<file path="config.mk">
export PLATFORM = ihp-sg13g2
export DESIGN_NAME = multi_debouncer
export DESIGN_NICKNAME = d
export VERILOG_FILES = /design/src/rtl/debouncer_pkg.sv /design/src/rtl/debouncer_chan.sv /design/src/rtl/multi_debouncer.sv
export SDC_FILE = /design/constraint.sdc
export NUM_CORES = 1
export LEC_CHECK = 0
export ABC_CLOCK_PERIOD_IN_PS = 1650
export BUFFER_PORTS_ARGS = -buffer_cell sg13g2_buf_4
export CAP_MARGIN = 30
export CORE_MARGIN = 35
export CORE_UTILIZATION = 30
export DETAILED_ROUTE_END_ITERATION = 10
export HOLD_SLACK_MARGIN = 0.15
export SLEW_MARGIN = 20
export SYNTH_ARGS = -nofsm -noshare
export SYNTH_HDL_FRONTEND = slang
export SYNTH_HIERARCHICAL = 1
export SYNTH_SLANG_ARGS = --single-unit
</file>
<file path="constraint.sdc">
create_clock -name clk_i -period 1.65 [get_ports clk_i]
set_clock_uncertainty 0.2 [all_clocks]
set_input_delay 0 -clock clk_i [delete_from_list [all_inputs] [get_ports clk_i]]
set_output_delay 0 -clock clk_i [all_outputs]
set_load 0.01 [all_outputs]
</file>
<file path="src/rtl/debouncer_pkg.sv">
`default_nettype none
// ============================================================================
// Module      : debouncer_pkg
// Description : Shared helpers for the multi-channel switch debouncer:
//               microsecond tick divisor, counter/prescaler widths and a
//               parameter sanity check used at elaboration time.
// Revision    : 1.0 - initial release
// ============================================================================
package debouncer_pkg;

    localparam int unsigned c_HZ_PER_MHZ = 1_000_000;

    // Clock cycles per microsecond tick.
    function automatic int unsigned tick_div(input int unsigned clk_freq);
        return clk_freq / c_HZ_PER_MHZ;
    endfunction

    // Width of a per-channel stable-time counter (counts 0..stable_time-1).
    function automatic int unsigned cnt_width(input int unsigned stable_time);
        return (stable_time < 1) ? 1 : $clog2(stable_time + 1);
    endfunction

    // Width of the shared prescaler; never below 1 bit even when div == 1.
    function automatic int unsigned presc_width(input int unsigned div);
        return (div <= 1) ? 1 : $clog2(div);
    endfunction

    // Legal configuration: whole MHz clock, non-zero stable time, 1..32 channels.
    function automatic bit params_ok(input int unsigned clk_freq,
                                     input int unsigned stable_time,
                                     input int unsigned num_ch);
        return ((clk_freq % c_HZ_PER_MHZ) == 0) && (clk_freq >= c_HZ_PER_MHZ) &&
               (stable_time >= 1) && (num_ch >= 1) && (num_ch <= 32);
    endfunction

endpackage : debouncer_pkg
`default_nettype wire

</file>
<file path="src/rtl/debouncer_chan.sv">
`default_nettype none
// ============================================================================
// Module      : debouncer_chan
// Description : One debounce channel: two-flop synchroniser, stable-time
//               counter advanced on the shared microsecond tick, debounced
//               level register and one-cycle rise/fall pulses.
// Ports       : clk_i   - system clock
//               rst_ni  - asynchronous active-low reset
//               tick_i  - one-cycle microsecond tick from the shared prescaler
//               sw_i    - raw asynchronous switch input
//               level_o - debounced level
//               rise_o  - one-cycle pulse on debounced 0->1
//               fall_o  - one-cycle pulse on debounced 1->0
// Revision    : 1.0 - initial release
// ============================================================================
module debouncer_chan
    import debouncer_pkg::*;
#(
    parameter int unsigned STABLE_TIME = 10
) (
    input  logic clk_i,
    input  logic rst_ni,
    input  logic tick_i,
    input  logic sw_i,
    output logic level_o,
    output logic rise_o,
    output logic fall_o
);

    localparam int unsigned          c_CNT_W   = cnt_width(STABLE_TIME);
    localparam logic [c_CNT_W-1:0]   c_CNT_MAX = c_CNT_W'(STABLE_TIME - 1);

    logic               r_meta;
    logic               r_sync;
    logic [c_CNT_W-1:0] r_cnt;
    logic               r_level;
    logic               r_rise;
    logic               r_fall;

    logic               w_mismatch;
    logic               w_expire;

    assign w_mismatch = r_sync ^ r_level;
    // Final tick of an uninterrupted mismatch: the new level is accepted.
    assign w_expire   = w_mismatch & tick_i & (r_cnt == c_CNT_MAX);

    always_ff @(posedge clk_i or negedge rst_ni) begin
        if (!rst_ni) begin
            r_meta <= 1'b0;
            r_sync <= 1'b0;
        end else begin
            r_meta <= sw_i;
            r_sync <= r_meta;
        end
    end

    // Any cycle of agreement restarts the count, so a glitch never
    // accumulates across separate mismatch windows.
    always_ff @(posedge clk_i or negedge rst_ni) begin
        if (!rst_ni) begin
            r_cnt   <= '0;
            r_level <= 1'b0;
            r_rise  <= 1'b0;
            r_fall  <= 1'b0;
        end else begin
            r_rise <= w_expire &  r_sync;
            r_fall <= w_expire & ~r_sync;
            if (!w_mismatch) begin
                r_cnt <= '0;
            end else if (tick_i) begin
                if (r_cnt == c_CNT_MAX) begin
                    r_cnt   <= '0;
                    r_level <= r_sync;
                end else begin
                    r_cnt <= r_cnt + 1'b1;
                end
            end
        end
    end

    assign level_o = r_level;
    assign rise_o  = r_rise;
    assign fall_o  = r_fall;

endmodule : debouncer_chan
`default_nettype wire

</file>
<file path="src/rtl/multi_debouncer.sv">
`default_nettype none
// ============================================================================
// Module      : multi_debouncer
// Description : NumCh independent switch debouncers sharing one microsecond
//               prescaler. Optional sticky event/interrupt logic is built when
//               the macro MULTI_DEBOUNCER_IRQ_EN is defined.
// Ports       : clk_i      - system clock
//               rst_ni     - asynchronous active-low reset
//               sw_i       - raw switch inputs, one bit per channel
//               db_level_o - debounced levels
//               db_rise_o  - one-cycle rise pulses
//               db_fall_o  - one-cycle fall pulses
//               evt_clr_i  - per-channel event clear     (IRQ build only)
//               evt_o      - sticky per-channel events   (IRQ build only)
//               irq_o      - registered OR of evt_o      (IRQ build only)
// Revision    : 1.0 - initial release
// ============================================================================
module multi_debouncer
    import debouncer_pkg::*;
#(
    parameter int unsigned NumCh      = 4,
    parameter int unsigned ClkFreq    = 100_000_000,
    parameter int unsigned StableTime = 10
) (
    input  logic             clk_i,
    input  logic             rst_ni,
    input  logic [NumCh-1:0] sw_i,
`ifdef MULTI_DEBOUNCER_IRQ_EN
    input  logic [NumCh-1:0] evt_clr_i,
    output logic [NumCh-1:0] evt_o,
    output logic             irq_o,
`endif
    output logic [NumCh-1:0] db_level_o,
    output logic [NumCh-1:0] db_rise_o,
    output logic [NumCh-1:0] db_fall_o
);

    localparam int unsigned        c_DIV       = tick_div(ClkFreq);
    localparam int unsigned        c_PRESC_W   = presc_width(c_DIV);
    localparam logic [c_PRESC_W-1:0] c_PRESC_MAX = c_PRESC_W'(c_DIV - 1);

    if (!params_ok(ClkFreq, StableTime, NumCh)) begin : g_param_check
        $error("multi_debouncer: illegal ClkFreq/StableTime/NumCh configuration");
    end

    logic [c_PRESC_W-1:0] r_presc;
    logic                 w_tick;

    // Free-running from reset; the first tick lands c_DIV cycles after release.
    assign w_tick = (r_presc == c_PRESC_MAX);

    always_ff @(posedge clk_i or negedge rst_ni) begin
        if (!rst_ni) begin
            r_presc <= '0;
        end else if (w_tick) begin
            r_presc <= '0;
        end else begin
            r_presc <= r_presc + 1'b1;
        end
    end

    for (genvar n = 0; n < NumCh; n++) begin : g_chan
        debouncer_chan #(
            .STABLE_TIME (StableTime)
        ) u_chan (
            .clk_i   (clk_i),
            .rst_ni  (rst_ni),
            .tick_i  (w_tick),
            .sw_i    (sw_i[n]),
            .level_o (db_level_o[n]),
            .rise_o  (db_rise_o[n]),
            .fall_o  (db_fall_o[n])
        );
    end

`ifdef MULTI_DEBOUNCER_IRQ_EN
    logic [NumCh-1:0] r_evt;
    logic             r_irq;

    // Set term is OR-ed after the clear so a same-cycle edge is never lost.
    always_ff @(posedge clk_i or negedge rst_ni) begin
        if (!rst_ni) begin
            r_evt <= '0;
            r_irq <= 1'b0;
        end else begin
            r_evt <= (r_evt & ~evt_clr_i) | db_rise_o | db_fall_o;
            r_irq <= |r_evt;
        end
    end

    assign evt_o = r_evt;
    assign irq_o = r_irq;
`endif

endmodule : multi_debouncer
`default_nettype wire

</file>
* Word level (Yosys, flattened, before mapping)
Cells that the tools add are included. W data, S select, Z words.
Operators by class: add/sub/neg operators 5, eq/ne operators 9, muxes and demuxes 13, bitwise gates (word level) 24, reduce and logical (&&, ||, !) cells 4
Operator list (number):
- $mux W4 | 12
- $add A4 B1 Y4 const B | 4
- $and A1 B1 Y1 | 16
- $eq A4 B4 Y1 const B | 4
- $reduce_and A3 Y1 | 4
- $add A7 B1 Y7 const B | 1
- $eq A7 B7 Y1 const B | 1
- $mux W7 | 1
- $ne A2 B2 Y1 const B | 3
- $not A1 Y1 | 4
- $xor A1 B1 Y1 | 4
- $ne A2 B1 Y1 const B | 1
Word-level totals: bits in registers 43, output and inout bits 12, word-level logic and storage cells 80

* Longest topological paths before layout
Gate-level depths: netlist of run 1.
word-level depth 4, depth in mapped cells 6, mapped depth without buffers 6

* By module
Netlist of run 1, hierarchy kept.
By module, submodules not included:
- debouncer_chan | instances 4, cells an instance 35, area each 707.6 um^2
- multi_debouncer | instances 1, cells an instance 38, area each 649.6 um^2

* Worst setup path before layout of run 1
OpenSTA, ideal clock, no wires.
path kind reg-to-reg, start register r_presc[0], end register g_chan[0].u_chan.r_level, setup time 0.119 ns, data arrival time 1.350 ns, required time 1.331 ns, slack -0.018 ns, cell stages (with the launch flop) 7, path buffers 0, clock period less this slack 1.668 ns, path through dfrbpq_1 -> nand2_1 -> or2_1 -> nor2_1 -> nand3b_1 -> or2_2 -> mux2_1
On the way: longest elaborated chain between the ends 2
RTL lines:
- start, declared | line multi_debouncer.sv:46 | logic [c_PRESC_W-1:0] r_presc;
- start signal, assigned | line multi_debouncer.sv:58 | r_presc <= r_presc + 1'b1;
- $eq A7 B7 Y1 | line multi_debouncer.sv:50 | assign w_tick = (r_presc == c_PRESC_MAX);
- net w_tick | line multi_debouncer.sv:47 | logic w_tick;
- $reduce_and A3 Y1 (no source line)
- end signal, assigned | line debouncer_chan.sv:73 | r_level <= r_sync;
- end, declared | line debouncer_chan.sv:36 | logic r_level;
The timed path passes the listed nets, and every way through them passes these cells. A chain may end at the register's enable or synchronous reset.

* Final worst setup path of run 1
start register r_presc[0], end register g_chan[2].u_chan.r_level
On the way: longest elaborated chain between the ends 2
RTL lines (line):
- $eq A7 B7 Y1 | multi_debouncer.sv:50
- net w_tick | multi_debouncer.sv:47
- $reduce_and A3 Y1 (no source line)
- end signal, assigned | debouncer_chan.sv:73
- end, declared | debouncer_chan.sv:36
The timed path passes the listed nets, and every way through them passes these cells.

==> flow_summary.ini, run 1 <==
[critical_path]
endpoint_kind = flop
critPathKind = reg -> reg
cp_max_fo = 7
max_stage_delay_ns = 0.23
path_cells = nand2_1 > or2_1 > nor2_2 > buf_1 > nand3b_1 > or2_2 > mux2_1
startpoint_type = flop
cp_slowest_cell = dfrbpq_1
timing.critical_path.required_ns = 1.56
critPathBufInv = 1
arrival_ns = 1.40
crit_family = simple AND/OR/NAND/NOR gates

[global_routing]
grt_pass1_wl_um = 8210
grt_antenna_before_repair = 0
gr-total-overflow = 0
grt_max_degree = 9
grt_use_total = 0.0234
grt_pass1_vias = 1430

[die]
boundaryPins = 18
start_util = 0.317
num_tap_cells = 0
die_h_um = 178
die-width_um = 178
die_area_sq_um = 31600
coreArea_sq_um = 11000
placementRows = 27

[routing]
drt_iter0_markers = 82
routed_wl_um = 5100
routed_via_density = 5.48
wl_per_cell_um = 20.7
drc = 0
vias = 1349
drt_first_pass_iters = 4
detail-route-antenna-nets = 0

[clocking]
cts_made_buffers = 9
hold_buffers = 25
cts_buffer_depth = 2
postCtsSetupBuffers = 0
path_clk_slew_ns = 0.04
clock_sinks = 43
clock_latency_ns = 0.23
clock-root-buffer = buf_4
htreeDepth = 3
cts_resized = 0
cts_tree = built

[finish]
syn2layout_area_growth_pct = 26.0
drive_above_1_share = 0.146
diodes = 0
nNetsFinal = 249
final_util = 0.399
fillers = 691

[logic_synthesis]
synthFlopType = dfrbpq_1
syn_nets = 184
ys_seq_area_frac = 0.605
yosys-top-cells-area = dfrbpq_1 (61%), nand2b_1 (5.7%), xnor2_1 (4.2%)
ys_seq_elements = 43
synth-warning-count = 7
synth_top_area_cell = dfrbpq_1
synth_top_area_frac = 0.605
synth_cell_types = 23
syn_area_per_cell_sq_um = 19.6
ys_top_cells_by_count = dfrbpq_1 (43), nand2b_1 (22), nor2_1 (19), nand2_1 (11), xnor2_1 (10)
syn_inst = 178
yosysMostFrequentCell = dfrbpq_1
mappedNetlistArea_sq_um = 3480

[worst_hold_path]
min_path_type = reg -> reg

[sta]
tns_ns = 0
drv_slew = 0
layout_worst_path_cycle_share = 0.899
rsz0062_at_grt = false
maxSlewHeadroom = 0.913
fmax_mhz = 674
layout_min_cycle_time_ns = 1.48
worst_pin_slew_ns = 0.218
finalHoldViolations = 0
drv_fanout = 0
finalSetupViolations = 0

[power]
power_switching_uw = 251
clock_power_share = 0.230
vdd_drop_max_mv = 2.91
power.total_uw = 1890
pwr-share-seq = 0.741
power_density_nw_per_um2 = 432
internal_power_uw = 1640
switching_share = 0.133
power_frac_comb = 0.029
p_leak_uw = 0.433

[placed_design]
port_buffers = 17
place_congestion = 0.492
hpwl_um = 3670

[status]
status = finished clean

[job]
max-cap-violations = 0
## state kept, by name, summed over array words and instances (netlist names)
signal	flops
g_chan.u_chan/fall_o	4
g_chan.u_chan/level_o	4
g_chan.u_chan/r_cnt	16
g_chan.u_chan/r_meta	4
g_chan.u_chan/r_sync	4
g_chan.u_chan/rise_o	4
r_presc	7
## logic make-up (layout without fill, tap and decap cells)
| family | Yosys count | count (layout) | synth area share |
|---|---|---|---|
| multiplexers | 5 | 5 | 0.0261 |
| buffers and inverters | 7 | 75 | 0.0120 |
| flip-flops | 43 | 43 | 0.605 |
| AO/OA/AOI/OAI | 20 | 20 | 0.0636 |
| AND/OR/NAND/NOR | 88 | 88 | 0.230 |
| XOR/XNOR | 15 | 15 | 0.0626 |
## per-stage QoR
step	cells	area [sq um]	hold WS (ns)	setup slack, ns
2_1_floorplan	178	3480	-0.168	0.216
6_report	246	4380	0.147	0.166
3_5_place_dp	207	3820	-0.108	0.146
3_3_place_gp	207	3820	-0.107	0.187
4_1_cts	246	4380	0.150	0.167
5_1_grt	246	4380	0.171	0.0466
## routing by layer
metal   share of wire  wire length [um]  GRT usage
Metal5              0                 0          0
Metal4          0.013                67          0
Metal3           0.44              2230     0.0397
Metal2           0.55              2800     0.0552
## power by group through the flow
stage | sequential, uW | combinational, uW | clock (uW)
finish | 1400 | 55.3 | 436
global route | 1400 | 59.4 | 497
CTS | 1400 | 55.7 | 457
detailed placement | 1420 | 31.4 | 0
global placement | 1420 | 31.7 | 0
floorplan | 1420 | 6.99 | 0
## cell usage in the layout (no fill, tap or decap)
cell type,n
nand2b_1,22
mux2_1,5
o21ai_1,7
a21o_1,5
buf_2,1
nor2_2,1
nor2_1,18
nor2b_1,4
nand3_1,7
and3_1,1
nor4_1,3
dlygate4sd3_1,25
buf_1,12
a21oi_1,4
or2_1,1
nand4_1,3
or2_2,4
xor2_1,5
buf_4,26
nand2b_2,4
inv_1,11
xnor2_1,10
and2_1,5
a221oi_1,4
nand3b_1,4
dfrbpq_1,43
nand2_1,11
## worst register-to-register path: cells and delay by family, from the launching register on
kind | cells | stage delay (ns)
buffers and inverters | 1 | 0.16
DFF | 1 | 0.23
muxes | 1 | 0.13
and+or+nand+nor | 5 | 0.65
## final timing paths
kind / from / end / slack (ns) / depth (start not counted)
min in group asynchronous: rst_ni / g_chan[0].u_chan/r_meta / 0.31 / 3
min reg2reg: r_presc[2] / r_presc[2] / 0.15 / 2
max: r_presc[0] / g_chan[2].u_chan/level_o / 0.17 / 7
min: r_presc[2] / r_presc[2] / 0.15 / 2
max in group asynchronous: rst_ni / g_chan[3].u_chan/level_o / 0.67 / 4
max reg2reg: r_presc[0] / g_chan[2].u_chan/level_o / 0.17 / 7
## final cells by class
type | count | area [sq um] | area share
clock buffers | 9 | 131 | 0.0298
repair buffers | 55 | 751 | 0.171
multi-input cells | 128 | 1340 | 0.305
inverters | 6 | 32.7 | 0.00745
clock inverters | 5 | 27.2 | 0.00621
flip-flops and latches | 43 | 2110 | 0.481
Note: power is estimated with default switching activity, not from simulation.
==> inputs of run 2 (changes only) <==
Settings changed: CELL_PAD_IN_SITES_DETAIL_PLACEMENT set to 0, CELL_PAD_IN_SITES_GLOBAL_PLACEMENT set to 1, CORE_ASPECT_RATIO set to 1.25, PLACE_DENSITY_LB_ADDON set to 0.1.
==> run 2 against run 1 <==
Net effect: combinational power rose by 2%; register-to-register slack barely moved; critical path depth did not move; sequential power barely moved; die area grew 0.30%; setup slack worse by 0.0041 ns; cell count did not move; clock-buffer cell count stayed put; total power is 0.52% higher; core utilization decreased by 0.83 points; sequential share of layout area shrank 0.18 points.
==> flow_summary.ini, run 2 (synthesis results as in run 1) <==
[global_routing]
grt_pass1_wl_um = 8840
grt_max_degree = 9
grt_antenna_before_repair = 0
grt_pass1_vias = 1397
grt_use_total = 0.0251
gr-total-overflow = 0

[critical_path]
max_stage_delay_ns = 0.25
arrival_ns = 1.39
reg2reg_to = g_chan[2].u_chan/r_cnt[3]
crit_top_cell = nand2_1
crit_family = simple AND/OR/NAND/NOR gates
endpoint_kind = flop
path_cells = nand2_1 > or2_1 > nor2_2 > buf_1 > nand2_1 > o21ai_1 > a21o_1
reg2reg_from = r_presc[0]
critPathBufInv = 1
r2r_setup_slack_ns = 0.16
startpoint_type = flop
cp.depth = 7
cp_slowest_cell = dfrbpq_1
timing.critical_path.required_ns = 1.56
critPathKind = reg -> reg
cp_max_fo = 8
r2r_cells = 7

[routing]
drc = 0
metal3_length_um = 2100
routed_via_density = 5.50
routed_wl_um = 5460
vias = 1353
wl_per_cell_um = 22.2
detail-route-antenna-nets = 0
drt_first_pass_iters = 4
metal2_length_um = 3320
dr_wl_metal4_um = 34
drt_iter0_markers = 34

[finish]
largest_register = g_chan.u_chan/r_cnt
largest_registers = g_chan.u_chan/r_cnt (16), r_presc (7)
diodes = 0
fillers = 698
nNetsFinal = 249
finalNonFillerCells = 246
final_util = 0.391
final_common_cell = dfrbpq_1
syn2layout_area_growth_pct = 26.4
final_cell_mix = dfrbpq_1 (43), dlygate4sd3_1 (27), buf_4 (26)
largest_reg_flops = 16
drive_above_1_share = 0.142

[placed_design]
place_congestion = 0.487
port_buffers = 17
hpwl_um = 3810
dp.cells = 205

[sta]
layout_worst_path_cycle_share = 0.902
finalHoldViolations = 0
drv_slew = 0
finalSetupViolations = 0
drv_fanout = 0
fmax_mhz = 672
layout_min_cycle_time_ns = 1.49
tns_ns = 0
worst_pin_slew_ns = 0.222
maxSlewHeadroom = 0.911
rsz0062_at_grt = false

[power]
power_frac_comb = 0.030
power.total_uw = 1900
p_leak_uw = 0.453
vdd_drop_max_mv = 3.19
internal_power_uw = 1640
clock_power_share = 0.234
pwr-share-seq = 0.737
power_density_nw_per_um2 = 432
switching_share = 0.137
power_switching_uw = 260

[clocking]
postCtsSetupBuffers = 0
htreeDepth = 3
path_clk_slew_ns = 0.05
cts_made_buffers = 9
clock_sinks = 43
clock-root-buffer = buf_4
cts_buffer_depth = 2
clock_latency_ns = 0.23
cts_tree = built

[die]
die-width_um = 166
boundaryPins = 18
num_tap_cells = 0
coreArea_sq_um = 11200
die_area_sq_um = 31700
placementRows = 31
die_h_um = 190
start_util = 0.309

[status]
status = finished clean

[job]
max-cap-violations = 0

[worst_hold_path]
hold_depth = 2
min_path_type = reg -> reg
hold_start = g_chan[1].u_chan/level_o
holdPathEnd = g_chan[1].u_chan/fall_o
## run 2: changes by cell type in the layout (fill, tap and decap cells not counted)
| cell | previous run | this run |
|---|---|---|
| buf_2 | 1 | 0 |
| buf_1 | 12 | 11 |
| dlygate4sd3_1 | 25 | 27 |
## run 2: power groups by stage
| stage | Sequential, uW | Combinational [uW] | Clock, uW |
|---|---|---|---|
| finish | 1400 | 56.5 | 445 |
| floorplan | 1420 | 6.99 | 0 |
| global route | 1400 | 62.0 | 511 |
| global placement | 1420 | 31.8 | 0 |
| detailed placement | 1420 | 31.8 | 0 |
| CTS | 1400 | 56.2 | 468 |
## run 2: worst register-to-register path, stage delays in order, from the launching register on
cell and delay (ns):
dfrbpq_1 0.25, nand2_1 0.13, or2_1 0.14, nor2_2 0.15
buf_1 0.15, nand2_1 0.10, o21ai_1 0.12, a21o_1 0.13
## run 2: metal layers
metal / vias to the layer above / share of wire / track usage
Metal5: - / 0 / 0
Metal3: 15 / 0.39 / 0.0359
Metal1: 762 / - / -
Metal2: 576 / 0.61 / 0.0683
Metal4: 0 / 0.0062 / 0
## run 2: timing repair
action                                 in CTS  in global routing
gates resized for setup                     0                  0
endpoints found under the hold margin      56                  3
setup endpoints to repair                   0                  0
hold buffers                               26                  1
## run 2: area by class of cell
class | instances | area [sq um] | share of cell area
Inverter | 6 | 32.7 | 0.00742
Sequential cell | 43 | 2110 | 0.479
Clock inverter | 5 | 27.2 | 0.00619
Clock buffer | 9 | 131 | 0.0297
Multi-Input combinational cell | 128 | 1340 | 0.304
Timing Repair Buffer | 55 | 767 | 0.174
## run 2: how the worst max path moves through the flow
stage               startpoint                   endpoint  slack [ns]
floorplan           r_presc[0]   g_chan[0].u_chan/level_o        0.22
global placement    r_presc[0]  g_chan[3].u_chan/r_cnt[3]        0.24
detailed placement  r_presc[0]  g_chan[2].u_chan/r_cnt[3]        0.18
CTS                 r_presc[0]  g_chan[2].u_chan/r_cnt[3]        0.17
global route        r_presc[0]  g_chan[2].u_chan/r_cnt[3]        0.05
finish              r_presc[0]  g_chan[2].u_chan/r_cnt[3]        0.16
## run 2: stage by stage
step | setup WS, ns | hold WS [ns] | instance area [sq um]
2_1_floorplan | 0.216 | -0.168 | 3480
3_3_place_gp | 0.242 | -0.107 | 3800
3_5_place_dp | 0.176 | -0.108 | 3800
4_1_cts | 0.167 | 0.150 | 4380
5_1_grt | 0.0542 | 0.174 | 4400
6_report | 0.162 | 0.147 | 4400
==> inputs of run 3 (changes only) <==
Settings changed: CTS_BUF_LIST set to sg13g2_buf_8.
==> run 3 against run 2 <==
Net effect: setup slack improved by 0.013 ns; core utilization is 0.73 points higher; worst hold slack worse by 0.0027 ns; register-to-register slack barely moved; non-clock buffer count is the same; sequential power about the same; design area increased by 1.9%; routed wire length increased by 0.16%; via count increased by 2.6%; critical path type unchanged; critical endpoint unchanged.
==> flow_summary.ini, run 3 (synthesis results as in run 1) <==
[critical_path]
arrival_ns = 1.33
startpoint_type = flop
cp_max_fo = 8
critPathKind = reg -> reg
crit_top_cell = nand2_1
r2r_cells = 7
timing.critical_path.required_ns = 1.50
endpoint_kind = flop
max_stage_delay_ns = 0.24
cp_slowest_cell = dfrbpq_1
path_cells = nand2_1 > or2_1 > nor2_2 > buf_1 > nand2_1 > o21ai_1 > a21o_1

[power]
power_density_nw_per_um2 = 478
p_leak_uw = 0.452
vdd_drop_max_mv = 4.66

[global_routing]
grt_pass1_wl_um = 8940
grt_antenna_before_repair = 0
gr-total-overflow = 0
grt_max_degree = 9
grt_pass1_vias = 1403
grt_use_total = 0.0255

[clocking]
path_clk_slew_ns = 0.03
cts_tree = built
cts_buffer_depth = 2
clock-root-buffer = buf_8
hold_buffers = 27
htreeDepth = 3
cts_resized = 0
cts_made_buffers = 9
clock_sinks = 43
clock_latency_ns = 0.17
postCtsSetupBuffers = 0

[die]
coreArea_sq_um = 11200
placementRows = 31
num_tap_cells = 0
boundaryPins = 18
die-width_um = 166
start_util = 0.309
die_h_um = 190
die_area_sq_um = 31700

[placed_design]
hpwl_um = 3810
place_congestion = 0.487
dp_slack_ns = 0.176
port_buffers = 17

[routing]
wl_per_cell_um = 22.2
vias = 1388
metal3_length_um = 2140
drt_first_pass_iters = 4
routed_via_density = 5.64
metal2_length_um = 3260
drt_iter0_markers = 41
dr_wl_metal4_um = 64
routed_wl_um = 5470
drc = 0
detail-route-antenna-nets = 0

[job]
max-cap-violations = 0

[sta]
finalSetupViolations = 0
layout_worst_path_cycle_share = 0.893
worst_pin_slew_ns = 0.229
drv_fanout = 0
layout_min_cycle_time_ns = 1.47
fin_ws_ns = 0.176
fmax_mhz = 678
finalHoldViolations = 0
drv_slew = 0
tns_ns = 0
rsz0062_at_grt = false
maxSlewHeadroom = 0.909

[finish]
largest_register = g_chan.u_chan/r_cnt
diodes = 0
drive_above_1_share = 0.142
largest_reg_flops = 16
final_common_cell = dfrbpq_1
nNetsFinal = 249
syn2layout_area_growth_pct = 28.8
largest_registers = g_chan.u_chan/r_cnt (16), r_presc (7)
final_cell_mix = dfrbpq_1 (43), dlygate4sd3_1 (27), nand2b_1 (22)

[worst_hold_path]
min_path_type = reg -> reg
hold_depth = 2

[status]
status = finished clean
run 3: routing by layer:
metal   GRT usage  vias to the layer above  share of wire
Metal1          -                      764              -
Metal2     0.0703                      610           0.60
Metal3     0.0358                       14           0.39
Metal4          0                        0          0.012
Metal5          0                        -              0
run 3: final timing paths:
path	slack, ns	to	startpoint
max in group asynchronous	0.59	g_chan[2].u_chan/r_meta	rst_ni
min in group asynchronous	0.21	g_chan[3].u_chan/level_o	rst_ni
max	0.18	g_chan[2].u_chan/r_cnt[3]	r_presc[0]
min	0.14	g_chan[1].u_chan/fall_o	g_chan[1].u_chan/level_o
min reg2reg	0.14	g_chan[1].u_chan/fall_o	g_chan[1].u_chan/level_o
max reg2reg	0.18	g_chan[2].u_chan/r_cnt[3]	r_presc[0]
run 3: final cells by class:
cell class,count,area (sq um)
clock buffer,9,212
multi-input combinational,128,1340
clock inverter,5,27.2
sequential,43,2110
timing repair buffer,55,767
fill,691,6770
inverter,6,32.7
run 3: per-stage QoR:
stage                      util  power, uW  cell area, sq um  instances  hold slack [ns]
after floorplan               -       1430              3480        178           -0.168
after global placement    0.338       1450              3800        205           -0.107
after detailed placement  0.338       1450              3800        205           -0.108
after CTS                 0.398       2160              4480        246            0.151
after global routing      0.398       2220              4480        246            0.169
final                     0.398       2140              4480        246            0.144
run 3: where the power goes:
part / switching (uW) / internal, uW
Combinational: 21.9 / 33.0
Sequential: 3.32 / 1400
Clock: 270 / 409
run 3: critical path, delay by kind of cell, from the launching register on:
| kind | cells | cell delay (ns) |
|---|---|---|
| compound gates | 2 | 0.25 |
| simple gates | 4 | 0.51 |
| flops | 1 | 0.24 |
| buf+inv | 1 | 0.15 |
